`src/rtl/bridge_pkg.sv`:
```
// Shared types and canonical switch patterns for the H-bridge gate-drive interlock.
// A pattern holds four top and four bottom switch bits; bit i drives leg i.
package bridge_pkg;

    typedef enum logic [1:0] {
        S_OFF,
        S_DEAD,
        S_ON
    } bridge_state_t;

    typedef struct packed {
        bit [4:1] top;
        bit [4:1] bot;
    } leg_pattern_t;

    localparam leg_pattern_t PAT_OFF   = leg_pattern_t'({4'b0000, 4'b0000});
    localparam leg_pattern_t PAT_PLUS  = leg_pattern_t'({4'b0001, 4'b0010});
    localparam leg_pattern_t PAT_MINUS = leg_pattern_t'({4'b0010, 4'b0001});
    localparam leg_pattern_t PAT_BALP  = leg_pattern_t'({4'b0100, 4'b1000});
    localparam leg_pattern_t PAT_BALN  = leg_pattern_t'({4'b1000, 4'b0100});

    // A pattern is a shoot-through hazard if any leg has both switches closed.
    function automatic logic pat_illegal(input leg_pattern_t p);
        return |(p.top & p.bot);
    endfunction

endpackage

```
`src/rtl/bridge_deadtime.sv`:
```
// Gate-drive interlock: break-before-make dead time, minimum on-time,
// shoot-through rejection and a kill path, all with registered outputs.
module bridge_deadtime
    import bridge_pkg::*;
#(
    parameter int unsigned FREQ         = 50_000_000,
    parameter int unsigned DEADTIME_CYC = 100,
    parameter int unsigned MIN_ON_CYC   = 500,
    parameter int unsigned CNT_W        = 16
) (
    input  logic       clk,
    input  logic       rst,
    input  logic [3:0] req_top,
    input  logic [3:0] req_bot,
    input  logic       kill,
    output logic [3:0] o_top,
    output logic [3:0] o_bot,
    output logic       busy,
    output logic       err_shoot
);

    if (FREQ < 1 || DEADTIME_CYC < 1 || MIN_ON_CYC < 1 ||
        longint'(DEADTIME_CYC) >= (64'd1 << CNT_W) ||
        longint'(MIN_ON_CYC) >= (64'd1 << CNT_W)) begin : g_bad_param
        $error("bridge_deadtime: invalid timing parameters");
    end

    localparam logic [CNT_W-1:0] DEAD_LOAD = CNT_W'(DEADTIME_CYC - 1);
    localparam logic [CNT_W-1:0] ON_LOAD   = CNT_W'(MIN_ON_CYC - 1);
    localparam logic [CNT_W-1:0] CNT_ONE   = CNT_W'(1);

    typedef struct packed {
        bridge_state_t    state;
        leg_pattern_t     applied;
        leg_pattern_t     drive;
        logic             busy;
        logic             err;
        logic [CNT_W-1:0] on_cnt;
        logic [CNT_W-1:0] dead_cnt;
        logic             ill_prev;
        leg_pattern_t     req_prev;
    } state_t;

    state_t       r_st;
    state_t       w_st_next;
    leg_pattern_t w_req;
    leg_pattern_t w_target;
    logic         w_illegal;

    always_comb begin
        w_req     = leg_pattern_t'({req_top, req_bot});
        w_illegal = pat_illegal(w_req);
        w_target  = w_illegal ? PAT_OFF : w_req;

        w_st_next          = r_st;
        // Pulse on a fresh illegal request or a different illegal value.
        w_st_next.err      = w_illegal && (!r_st.ill_prev || (w_req != r_st.req_prev));
        w_st_next.ill_prev = w_illegal;
        w_st_next.req_prev = w_req;

        if (kill) begin
            w_st_next.state    = S_DEAD;
            w_st_next.dead_cnt = DEAD_LOAD;
        end else begin
            case (r_st.state)
                S_OFF: begin
                    if (w_target != PAT_OFF) begin
                        w_st_next.state   = S_ON;
                        w_st_next.applied = w_target;
                        w_st_next.on_cnt  = ON_LOAD;
                    end
                end
                S_ON: begin
                    // A pending change is never latched; the live target is compared once on_cnt expires.
                    if (r_st.on_cnt == '0) begin
                        if (w_target != r_st.applied) begin
                            w_st_next.state    = S_DEAD;
                            w_st_next.dead_cnt = DEAD_LOAD;
                        end
                    end else begin
                        w_st_next.on_cnt = r_st.on_cnt - CNT_ONE;
                    end
                end
                S_DEAD: begin
                    if (r_st.dead_cnt == '0) begin
                        if (w_target != PAT_OFF) begin
                            w_st_next.state   = S_ON;
                            w_st_next.applied = w_target;
                            w_st_next.on_cnt  = ON_LOAD;
                        end else begin
                            w_st_next.state = S_OFF;
                        end
                    end else begin
                        w_st_next.dead_cnt = r_st.dead_cnt - CNT_ONE;
                    end
                end
                default: begin
                    w_st_next.state    = S_DEAD;
                    w_st_next.dead_cnt = DEAD_LOAD;
                end
            endcase
        end

        w_st_next.drive = (w_st_next.state == S_ON) ? w_st_next.applied : PAT_OFF;
        w_st_next.busy  = (w_st_next.state == S_DEAD);
    end

    always_ff @(posedge clk or posedge rst) begin
        if (rst) begin
            r_st.state    <= S_DEAD;
            r_st.applied  <= PAT_OFF;
            r_st.drive    <= PAT_OFF;
            r_st.busy     <= 1'b1;
            r_st.err      <= 1'b0;
            r_st.on_cnt   <= '0;
            r_st.dead_cnt <= DEAD_LOAD;
            r_st.ill_prev <= 1'b0;
            r_st.req_prev <= PAT_OFF;
        end else begin
            r_st <= w_st_next;
        end
    end

    assign o_top     = r_st.drive.top;
    assign o_bot     = r_st.drive.bot;
    assign busy      = r_st.busy;
    assign err_shoot = r_st.err;

endmodule

```
`config.mk`:
```
export PLATFORM = asap7
export DESIGN_NAME = bridge_deadtime
export DESIGN_NICKNAME = d
export VERILOG_FILES = /design/src/rtl/bridge_pkg.sv /design/src/rtl/bridge_deadtime.sv
export SDC_FILE = /design/constraint.sdc
export NUM_CORES = 1
export LEC_CHECK = 0
export BUFFER_PORTS_ARGS = -buffer_cell BUFx2_ASAP7_75t_R
export CAP_MARGIN = 0
export CORE_UTILIZATION = 55
export CORNER = BC
export DETAILED_ROUTE_END_ITERATION = 12
export GPL_ROUTABILITY_DRIVEN = 0
export HOLD_SLACK_MARGIN = 12.0
export PLACE_DENSITY = 0.86
export RECOVER_POWER = 25
export SETUP_SLACK_MARGIN = 10.0
export SYNTH_ARGS = -nofsm -noshare
export SYNTH_HDL_FRONTEND = slang
export SYNTH_SLANG_ARGS = --single-unit
```
`constraint.sdc`:
```
# times in ps, capacitances in fF
create_clock -name clk -period 245 [get_ports clk]
set_input_delay 24.5 -clock clk [delete_from_list [all_inputs] [get_ports clk]]
set_output_delay 24.5 -clock clk [all_outputs]
set_load 2 [all_outputs]
```
# Yosys cells after proc, flatten, opt, wreduce, memory -nomap -nowiden

Cells that the tools add are included.

Bits in registers: 61
Bits of input ports: 11
Logic and storage cells: 60

Add/subtract/negate cells: 2
Eq/ne operators: 12
Multiplexer cells: 21
Bitwise gates (word level): 2
Reductions and logical operators: 11

Operators by type and width:

| cell                                                                 | number |
|---|---|
| 16-bit 2-to-1 mux                                                    | 7 |
| 16-bit one-hot mux with 3 select lines                               | 2 |
| 16-bit logical NOT                                                   | 2 |
| 8-bit 2-to-1 mux                                                     | 4 |
| 16-bit by 1-bit subtractor with 16-bit output, second input constant | 2 |
| 10-bit 2-to-1 mux                                                    | 2 |
| 8-bit inequality test                                                | 2 |
| 8-bit one-hot mux with 2 select lines                                | 1 |
| 3-bit inequality test, second input constant                         | 3 |
| 2-bit 2-to-1 mux                                                     | 4 |
| 4-bit AND reduction                                                  | 2 |
| 8-bit nonzero test                                                   | 1 |
| 2-bit inequality test, second input constant                         | 3 |
| 2-bit one-hot mux with 3 select lines                                | 1 |
| 4-bit bitwise AND                                                    | 1 |
| 2-bit by 1-bit == test with 1-bit output, second input constant      | 2 |
| 2-bit == test, second input constant                                 | 2 |
| 4-bit OR reduction                                                   | 1 |
| 3-bit nonzero test                                                   | 1 |
| 2-bit logical NOT                                                    | 1 |
| 1-bit logical AND                                                    | 1 |
| 1-bit logical NOT                                                    | 1 |
| 1-bit logical OR                                                     | 1 |
| 1-bit inverter                                                       | 1 |

# Logic depth before layout (Yosys ltp)

Gate-level depths: netlist of run 1.

Word-level depth: 10
Gate-level depth with buffers: 11
Mapped depth without buffers: 8

# Least setup slack after synthesis of run 1

Ideal clock, no wire load.

Path kind: register -> register
Start: register r_st[25] (netlist bit)
End: register r_st, in the netlist o_top[3]
Setup time: 8.4 ps
Arrival time: 239.8 ps
Path slack: -3.2 ps
Cell stages (with the launch flop): 9
Buffers on the path: 1
Clock period less this slack: 248.2 ps
Path through: DFFASRHQNx1 AND5x2 AND5x1 AND5x2 AND3x1 OA21x2 OA31x2 BUFx6f AOI211x1

RTL lines:

| item                   | RTL line               | text |
|---|---|---|
| from (decl)            | bridge_deadtime.sv:44  | `state_t r_st;` |
| from (signal assigned) | bridge_deadtime.sv:120 | `r_st <= w_st_next;` |

==> results by group, run 1 <==
Outcome
  • Status: completed

Power
  • P per Cell Area: around 10000 nW/um^2
  • Power Total: 0.6199 mW
  • Leakage power total: 34.31 nW
  • Worst VDD drop: 3.600 mV

Floorplan
  • DIE WIDTH: 11.64 um
  • Io pins: 21
  • Die area: 135.6 sq um
  • Die height: 11.64 um
  • Area of the core: 90.83 sq um
  • Row count: 35
  • Starting density of the core: between 50% and 60%

Route
  • Iteration-0 DRC Markers: 61
  • M2 wire length: 331 um
  • Drt first pass iters: 4
  • M4 wire length: about 82 um
  • M3 WL: 472 um
  • Via-per-instance ratio: 6.645
  • Highest metal used: M5
  • Residual DRC: 0
  • Total Wirelength: 901 um
  • ANT nets after route: 0
  • Routed wire length per instance: 1.659 um
  • Routed vias: 3608

Min path
  • Hold path endpoint: r_st[6]
  • Hold Path Cell Cnt: 4
  • Hold path start: req_top[2]
  • Worst hold path class: input port to flip-flop

Setup path
  • R2R depth: 7
  • Crit-path slowest cell: DFFASRHQNx1
  • CP endpoint kind: flip-flop
  • Crit path required time: 286 ps
  • Worst setup path class: flip-flop to flip-flop
  • Arr. time, crit path: 272 ps
  • Crit path launch type: flip-flop
  • Critical path peak fanout: 5
  • Flop-to-flop setup slack: 13 ps
  • Most used cell, CP: AND5x2
  • Largest stage delay on the critical path: roughly 48 ps
  • Critical Path, Cell by Cell: AND5x2, AND5x2, AND5x2, AND3x1, OA21x2, OA31x2, AOI211x1
  • Reg-to-reg startpoint: r_st[25]
  • CP bufs+invs: 0
  • Cell count along the critical path: 7
  • Worst reg2reg endpoint: o_top[3]
  • Family with the most delay on the worst path: simple AND/OR/NAND/NOR gates

Clocking
  • Latest clock arrival within the worst-skew pair: 46 ps
  • TritonCTS clock tree: done
  • CTS buffer count: 9
  • Clk slew on worst S/H paths: 26 ps
  • CTS Buffer Depth: 2
  • Root buf cell: BUFx2
  • Sink Count: 60
  • H-tree Lvls: 3

Place
  • Setup WS pre-CTS: 1.110 ps
  • HPWL Detailed: 616 um
  • Buffers added on ports: 20
  • Post-DP Area: 57.72 sq um

Synthesis
  • Simple-gate share of the synthesized area: 18.38%
  • Largest family of logic cells by synthesized area: compound AO/OA/AOI/OAI gates
  • Synth Register Bits: 60
  • Compound-gate portion of the synthesized area: about 25%
  • Synth async-reset ratio: 100.0%
  • Xor/xnor cell area share of the yosys netlist: 3.762%
  • Post-synthesis average cell area: approximately 0.15 sq um
  • Post-synth cell types: 31
  • Sequential fraction of the synthesis area: 44.46%
  • Synth Instances: 348
  • Ys flop type: DFFASRHQNx1
  • Adder-Cell Fraction of Synth Area: 0%
  • Synth warnings: 1
  • Synthesized area: 51.16 sq um

STA
  • Tightest Pin Transition: 258.0 ps
  • Crit path time final: 231.6 ps
  • F_max: 4318 MHz
  • Tcrit/Tclk final: 94.52%
  • WHS: roughly 17 ps
  • Unrepaired setup endpoints after global routing: no
  • Final setup vio count: 0
  • Layout Skew: around 4.5 ps
  • Hold Vio Cnt, Final: 0
  • Max Slew Vio Count: 0
  • Worst rel slew slack: between 15 and 20%
  • Final setup margin: roughly 13 ps

Global routing
  • Gr usage total: around 8.2%
  • Remaining Overflow, GRT: 0
  • First-pass GRT wire length: 1467 um
  • Largest net degree at the start of global routing: 40
  • Vias in the first global route: 3256

Layout
  • Share of post-route cells with drive strength above 1: 33.19%
  • Nets: 479
  • Most frequent cells in the layout: 60 x DFFASRHQNx1, 60 x TIEHIx1, 54 x BUFx2
  • Area Overhead vs Synth: 20.41%
  • Final Instance Area: slightly above 60 sq um
  • # diodes: 0
  • Fillers: 426

Run
  • Max Cap Viol: 0
cell type report:
type	instances	area, sq um	area share [%]
multi-input cells	216	24.49	39.76
clock buffers	11	0.9040	1.467
inverters	43	1.881	3.053
well taps	70	2.041	3.314
flip-flops and latches	60	22.74	36.92
tie cells	60	2.624	4.260
repair buffers	78	6.474	10.51
clock inverters	5	0.4374	0.7101
per-stage QoR:
stage / std cells / setup TNS (ps) / util [%]
after floorplan: 407 / -11.03 / -
after CTS: 541 / 0 / 67.50
after global placement: 499 / 0 / 63.55
after detailed placement: 499 / 0 / 63.55
final: 543 / 0 / 67.82
after global routing: 543 / 0 / 67.82
logic make-up (layout without fill, tap and decap cells):
logic type                after synthesis  count (layout)
DFF                                    60              60
and+or+nand+nor                        96              97
other                                   1              60
buffers and inverters                  73             137
AOI/OAI and AO/OA                     106             107
xor gates and xnor gates               12              12
layer usage:
metal | vias up | track usage [%]
M5 | 0 | 1.898
M4 | 21 | 2.453
M6 | 0 | 0
M2 | 2018 | 18.57
M1 | 1377 | -
M7 | - | 0
M3 | 192 | 17.25
report_power, final:
group          total, mW  leakage, nW  internal, mW  switching, mW
combinational     0.0975         26.5        0.0452         0.0523
clock              0.236        0.913        0.0855          0.150
sequential         0.287         6.95         0.278        0.00887
worst register-to-register path, stage delays in order (launching register included):
cell	delay [ps]
DFFASRHQNx1	48
AND5x2	36
AND5x2	29
AND5x2	32
AND3x1	20
OA21x2	21
OA31x2	29
AOI211x1	12
what timing repair did:
| action | 4_1_cts | 5_1_grt |
|---|---|---|
| hold endpoints to repair | 49 | 0 |
| hold buffers | 24 | 0 |
| endpoints found under the setup margin | 11 | 15 |
| cloned | 1 | 1 |
| pin swaps | 2 | 0 |
| resized for setup | 2 | 2 |
| setup buffers | 1 | 1 |
flip-flops by register name, summed over array words and instances (netlist names):
signal and flops:
r_st 51, o_bot 4, err_shoot 1, o_top 4
worst max-delay path by stage:
stage,start,endpoint
floorplan,r_st[11],r_st[31]
global placement,r_st[28],o_top[3]
detailed placement,r_st[28],o_top[3]
CTS,r_st[11],r_st[37]
global route,r_st[25],o_top[3]
finish,r_st[25],o_top[3]
cell usage after synthesis, drive strengths merged (8+ instances only):
cell type | n | area share (%)
NAND2 | 10 | 1.7
AOI211 | 8 | 2.7
AO21 | 20 | 3.4
AND2 | 13 | 2.2
NOR2 | 13 | 2.2
DFFASRHQN | 60 | 44
AOI21 | 30 | 6.8
OAI21 | 10 | 2.3
AOI22 | 8 | 2.3
AND4 | 11 | 2.2
AND3 | 28 | 5.0
OR3 | 9 | 1.5
BUF | 30 | 5.1
XNOR2 | 8 | 2.5
INV | 43 | 3.7
OA21 | 17 | 3.4
Note: power is estimated with default switching activity, not from simulation.
==> run 2: changes to the inputs <==
--- a/config.mk
+++ b/config.mk
@@ -13,7 +13,7 @@
 export GPL_ROUTABILITY_DRIVEN = 0
 export HOLD_SLACK_MARGIN = 12.0
 export PLACE_DENSITY = 0.86
-export RECOVER_POWER = 25
+export RECOVER_POWER = 50
 export SETUP_SLACK_MARGIN = 10.0
 export SYNTH_ARGS = -nofsm -noshare
 export SYNTH_HDL_FRONTEND = slang
==> run 2 against run 1 <==
Sequential power about the same. Largest cell class unchanged. Routed wire length increased by 0.22%. Sequential cell count unchanged. Via count is essentially flat. Fmax decreased by 0.17%. Global-route usage unchanged. Highest routed layer unchanged. Utilization decreased by 0.11 points. Total power fell by 0.16%. First-iteration DRC count rose by 8.2%. Critical endpoint unchanged. Setup slack worse by 0.38 ps.
==> results by group, run 2 (synthesis gave the netlist of run 1 again) <==
Setup path
  • R2R depth: 7 (unchanged)
  • Arr. time, crit path: 273 ps (about the same)
  • Worst reg2reg endpoint: o_top[3]
  • Crit path launch type: flip-flop
  • CP endpoint kind: flip-flop
  • Flop-to-flop setup slack: 13 ps (about the same)
  • Crit path required time: 286 ps (about the same)
  • CP startpoint: r_st[25]
  • Worst setup path class: flip-flop to flip-flop
  • Reg-to-reg startpoint: r_st[25]
  • Critical path peak fanout: 5 (unchanged)

STA
  • Tightest Pin Transition: 253.2 ps (-4.815 ps)
  • Max Slew Vio Count: 0 (unchanged)
  • Final setup TNS: 0 ps (unchanged)
  • Final setup margin: 13.03 ps (-0.3839 ps)
  • Unrepaired setup endpoints after global routing: no
  • Tcrit/Tclk final: 94.68% (+0.16 points)
  • WHS: 18.38 ps (+1.738 ps)
  • Crit path time final: 232.0 ps (+0.3839 ps)
  • Hold Vio Cnt, Final: 0 (unchanged)
  • F_max: 4311 MHz (-0.17%)
  • Layout Skew: 4.462 ps (-0.08487 ps)
  • Final setup vio count: 0 (unchanged)
  • Worst rel slew slack: 20.87% (+1.5 points)

Clocking
  • CTS Buffer Depth: 2 (unchanged)
  • H-tree Lvls: 3 (unchanged)
  • Latest clock arrival within the worst-skew pair: 46 ps (about the same)
  • Root buf cell: BUFx2
  • CTS buffer count: 9 (unchanged)
  • TritonCTS clock tree: done
  • Sink Count: 60 (unchanged)
  • Clk slew on worst S/H paths: 26 ps (about the same)

Route
  • M3 WL: 474 um (+0.42%)
  • Routed wire length per instance: 1.663 um (+0.22%)
  • Drt first pass iters: 4 (unchanged)
  • ANT nets after route: 0 (unchanged)
  • Iteration-0 DRC Markers: 66 (+8.2%)
  • Routed vias: 3609 (+0.028%)
  • M2 wire length: 328 um (-0.91%)
  • Via-per-instance ratio: 6.646 (about the same)
  • Residual DRC: 0 (unchanged)
  • M4 wire length: 84 um (+2.4%)
  • Total Wirelength: 903 um (+0.22%)

Layout
  • Final Instance Area: 61.50 sq um (-0.17%)
  • Max FFs per register: 51 (unchanged)
  • # diodes: 0 (unchanged)
  • Area Overhead vs Synth: 20.21%
  • Share of post-route cells with drive strength above 1: 33.19% (unchanged)
  • Final Util: 67.70% (-0.11 points)
  • Fillers: 430 (+0.94%)
  • Nets: 479 (unchanged)
  • Most frequent cells in the layout: 60 x DFFASRHQNx1, 60 x TIEHIx1, 57 x BUFx2
  • Register bank with the most flops: r_st

Floorplan
  • DIE WIDTH: 11.64 um (unchanged)
  • Row count: 35 (unchanged)
  • Io pins: 21 (unchanged)
  • Area of the core: 90.83 sq um (unchanged)
  • Die area: 135.6 sq um (unchanged)
  • Die height: 11.64 um (unchanged)
  • Starting density of the core: 56.32% (unchanged)

Place
  • Buffers added on ports: 20 (unchanged)
  • Post-DP Area: 57.72 sq um (unchanged)
  • Setup WS pre-CTS: 1.110 ps (unchanged)
  • HPWL Detailed: 616 um (unchanged)

Power
  • Combinational share of power: 15.6% (about the same)
  • Sw Share: 34.13% (+0.037 points)
  • Worst VDD drop: 3.656 mV (+1.6%)
  • Net switching power figure: 0.2113 mW (about the same)
  • P per Cell Area: 10060 nW/um^2 (about the same)
  • Sequential share of power: 46.3% (about the same)
  • P_int: 0.4076 mW (-0.21%)
  • Clock group share of total power: 38.1% (about the same)
  • Leakage power total: 34.18 nW (-0.38%)

Min path
  • Worst hold path class: input port to flip-flop
  • Hold path endpoint: r_st[3]
  • Hold path start: req_bot[3]
  • Hold Path Cell Cnt: 4 (unchanged)

Global routing
  • First-pass GRT wire length: 1467 um (unchanged)
  • Largest net degree at the start of global routing: 40 (unchanged)
  • Remaining Overflow, GRT: 0 (unchanged)
  • Gr usage total: 8.231% (unchanged)
  • Vias in the first global route: 3256 (unchanged)

Run
  • Max Cap Viol: 0 (unchanged)

Outcome
  • Status: completed
==> run 2: cell count changes in the layout (fill, tap and decap cells not counted) <==
| cell | previous run | this run |
|---|---|---|
| BUFx2 | 54 | 57 |
| BUFx3 | 29 | 27 |
| BUFx6f | 5 | 4 |
==> run 2: critical path: stages (launching register included) <==
cell	delay [ps]
DFFASRHQNx1	48
AND5x2	36
AND5x2	28
AND5x2	31
AND3x1	20
OA21x2	21
OA31x2	28
AOI211x1	11
==> run 2: timing repair <==
action,4_1_cts,5_1_grt
setup endpoints to repair,11,15
hold buffers,24,0
endpoints found under the hold margin,49,0
setup buffers,1,1
pin swaps,2,0
gates cloned,1,1
gates resized for setup,2,2
==> run 2: cell type report <==
cell class / count / area (sq um) / area share (%)
Tap cell: 70 / 2.041 / 3.319
Clock inverter: 5 / 0.4374 / 0.7112
Tie cell: 60 / 2.624 / 4.267
Sequential cell: 60 / 22.74 / 36.98
Multi-Input combinational cell: 216 / 24.49 / 39.83
Timing Repair Buffer: 78 / 6.371 / 10.36
Clock buffer: 11 / 0.9040 / 1.470
Inverter: 43 / 1.881 / 3.058
==> run 2: worst max-delay path by stage <==
stage	end	slack, ps
finish	o_top[3]	13
global placement	o_top[3]	3
detailed placement	o_top[3]	1
CTS	r_st[37]	11
floorplan	r_st[31]	-2
global route	o_top[3]	10
==> run 2: power groups by stage <==
| stage | sequential (mW) | combinational, mW | clock (mW) |
|---|---|---|---|
| global placement | 0.294 | 0.0863 | 0 |
| finish | 0.287 | 0.0965 | 0.236 |
| floorplan | 0.296 | 0.0710 | 0 |
| CTS | 0.286 | 0.0964 | 0.236 |
| detailed placement | 0.294 | 0.0880 | 0 |
| global route | 0.287 | 0.101 | 0.250 |
==> run 2: per-stage QoR <==
step	instances	power, mW
after global placement	499	0.3806
final	543	0.6189
after CTS	541	0.6182
after floorplan	407	0.3672
after global routing	543	0.6383
after detailed placement	499	0.3823
==> run 2: metal layers <==
layer	up-vias	share of wire, %	global-route usage (%)
M1	1377	-	-
M2	2015	36	18.57
M3	196	52	17.25
M4	21	9.3	2.453
M5	0	1.7	1.898
M6	0	0	0
M7	-	0	0
==> run 3: changes to the inputs <==
--- a/config.mk
+++ b/config.mk
@@ -14,7 +14,7 @@
 export HOLD_SLACK_MARGIN = 12.0
 export PLACE_DENSITY = 0.86
 export RECOVER_POWER = 50
-export SETUP_SLACK_MARGIN = 10.0
+export SETUP_SLACK_MARGIN = 50.0
 export SYNTH_ARGS = -nofsm -noshare
 export SYNTH_HDL_FRONTEND = slang
 export SYNTH_SLANG_ARGS = --single-unit
==> run 3 against run 2 <==
Combinational power grew 7%. Non-clock buffer count grew 41. Count of clock-buffer cells in the layout grew 3. Critical endpoint is now o_bot[2]. Largest cell class unchanged. Largest power group is now the clock network. Highest routed layer unchanged.
==> results by group, run 3 (synthesis gave the netlist of run 1 again) <==
Layout
  • Final Util: 73.53% (+5.8 points)
  • Most frequent cells in the layout: 60 x DFFASRHQNx1, 60 x TIEHIx1, 58 x BUFx2
  • Area Overhead vs Synth: 30.55%
  • Share of post-route cells with drive strength above 1: 40.08% (+6.9 points)
  • # diodes: 0 (unchanged)
  • Nets: 520 (+8.6%)
  • Fillers: 377 (-12%)
  • Max FFs per register: 51 (unchanged)
  • Fin cells: 584 (+7.6%)
  • Register bank with the most flops: r_st

Place
  • Placed cell count: 507 (+1.6%)
  • Buffers added on ports: 20 (unchanged)
  • Setup WS pre-CTS: 6.117 ps (+5.006 ps)
  • HPWL Detailed: 664.5 um (+7.9%)

Setup path
  • Reg-to-reg startpoint: r_st[25]
  • Flop-to-flop setup slack: 19 ps (+6 ps)
  • Crit-path slowest cell: DFFASRHQNx1
  • Crit path required time: 285 ps (about the same)
  • CP endpoint: o_bot[2]
  • CP startpoint: r_st[25]
  • Crit path launch type: flip-flop
  • Most used cell, CP: AND5x2
  • Critical Path, Cell by Cell: AND5x2, AND5x2, AND5x2, AND3x1, OA21x2, OA31x2, AOI211x1
  • CP endpoint kind: flip-flop
  • Worst reg2reg endpoint: o_bot[2]
  • Largest stage delay on the critical path: 47 ps (about the same)
  • Arr. time, crit path: 266 ps (-6 ps)
  • R2R depth: 7 (unchanged)
  • Critical path peak fanout: 5 (unchanged)
  • Worst setup path class: flip-flop to flip-flop

Route
  • Total Wirelength: 1055 um (+17%)
  • M4 wire length: 113 um (+35%)
  • Via-per-instance ratio: 6.723 (+1.1%)
  • Drt first pass iters: 4 (unchanged)
  • Routed wire length per instance: 1.807 um (+8.6%)
  • M2 wire length: 355 um (+8.2%)
  • ANT nets after route: 0 (unchanged)
  • Residual DRC: 0 (unchanged)
  • Iteration-0 DRC Markers: 104 (+58%)
  • M3 WL: 564 um (+19%)
  • Routed vias: 3926 (+8.8%)

Power
  • Leakage power total: 41.86 nW (+22%)
  • Worst VDD drop: 3.104 mV (-15%)
  • P per Cell Area: 10170 nW/um^2 (+1.1%)
  • Power Total: 0.6796 mW (+9.8%)

STA
  • F_max: 4424 MHz (+2.6%)
  • Final setup margin: 18.98 ps (+5.942 ps)
  • Tightest Pin Transition: 214.9 ps (-38.28 ps)
  • Unrepaired setup endpoints after global routing: yes
  • Final setup vio count: 0 (unchanged)
  • Hold Vio Cnt, Final: 0 (unchanged)
  • Crit path time final: 226.0 ps (-5.942 ps)
  • Max Slew Vio Count: 0 (unchanged)
  • WHS: 13.02 ps (-5.362 ps)
  • Worst rel slew slack: 32.84% (+12 points)
  • Tcrit/Tclk final: 92.25% (-2.4 points)
  • Layout Skew: 4.439 ps (-0.02369 ps)

Clocking
  • CTS buffer count: 9 (unchanged)
  • Root buf cell: BUFx2
  • Sink Count: 60 (unchanged)
  • CTS Buffer Depth: 2 (unchanged)
  • Clk slew on worst S/H paths: 24 ps (-2 ps)
  • H-tree Lvls: 3 (unchanged)
  • Latest clock arrival within the worst-skew pair: 46 ps (about the same)
  • TritonCTS clock tree: done

Global routing
  • Gr usage total: 9.952% (+1.7 points)
  • Vias in the first global route: 3687 (+13%)
  • Largest net degree at the start of global routing: 32 (-20%)
  • First-pass GRT wire length: 1753 um (+19%)
  • Remaining Overflow, GRT: 0 (unchanged)

Floorplan
  • Starting density of the core: 56.32% (unchanged)
  • Row count: 35 (unchanged)
  • Die area: 135.6 sq um (unchanged)
  • DIE WIDTH: 11.64 um (unchanged)
  • Io pins: 21 (unchanged)
  • Area of the core: 90.83 sq um (unchanged)
  • Die height: 11.64 um (unchanged)

Min path
  • Worst hold path class: input port to flip-flop

Outcome
  • Status: completed

Run
  • Max Cap Viol: 0 (unchanged)
-- run 3: critical path: cells and delay by family, from the launching register on --
kind / cells / cell delay [ps]
compound gates: 3 / 62
simple gates: 4 / 109
flops: 1 / 47
-- run 3: routing by layer --
metal / vias to the layer above / track usage [%] / share of wire [%]
M7: - / 0 / 0
M6: 0 / 0 / 0
M5: 0 / 2.357 / 2.1
M4: 21 / 1.951 / 11
M3: 295 / 21.28 / 53
M2: 2151 / 22.84 / 34
M1: 1459 / - / -
-- run 3: worst min-delay path by stage --
stage,start,endpoint,slack [ps],cells past startpoint
6_report,kill,r_st[11],13,3
5_1_grt,kill,r_st[11],13,3
2_1_floorplan,req_bot[0],r_st[0],15,0
3_5_place_dp,req_top[2],r_st[6],32,1
4_1_cts,kill,r_st[11],13,3
3_3_place_gp,req_top[2],r_st[6],31,1
-- run 3: metrics by stage --
stage / TNS [ps] / cell area [sq um]
detailed placement: 0 / 58.32
global route: 0 / 66.79
CTS: 0 / 66.28
finish: 0 / 66.79
floorplan: -9.455 / 53.98
global placement: 0 / 58.32
-- run 3: cell type report --
cell class | instances | area (sq um) | share of cell area, %
inverters | 43 | 1.910 | 2.860
clock inverters | 2 | 0.1604 | 0.2401
multi-input cells | 216 | 25.03 | 37.48
flip-flops and latches | 60 | 22.74 | 34.05
well taps | 70 | 2.041 | 3.056
tie cells | 60 | 2.624 | 3.929
repair buffers | 119 | 10.73 | 16.07
clock buffers | 14 | 1.545 | 2.314
-- run 3: what timing repair did --
item | 4_1_cts | 5_1_grt
setup buffers | 29 | 4
setup endpoints to repair | 48 | 49
gates cloned | 4 | 0
endpoints found under the hold margin | 36 | 1
pin swaps | 23 | 14
hold buffers | 23 | 1
resized for setup | 23 | 7
-- run 3: power breakdown --
group	leakage [nW]	switching, mW	total [mW]	internal (mW)
clock	1.31	0.140	0.290	0.150
sequential	6.95	0.00894	0.286	0.277
combinational	33.6	0.0551	0.103	0.0478
total	41.9	0.205	0.680	0.475
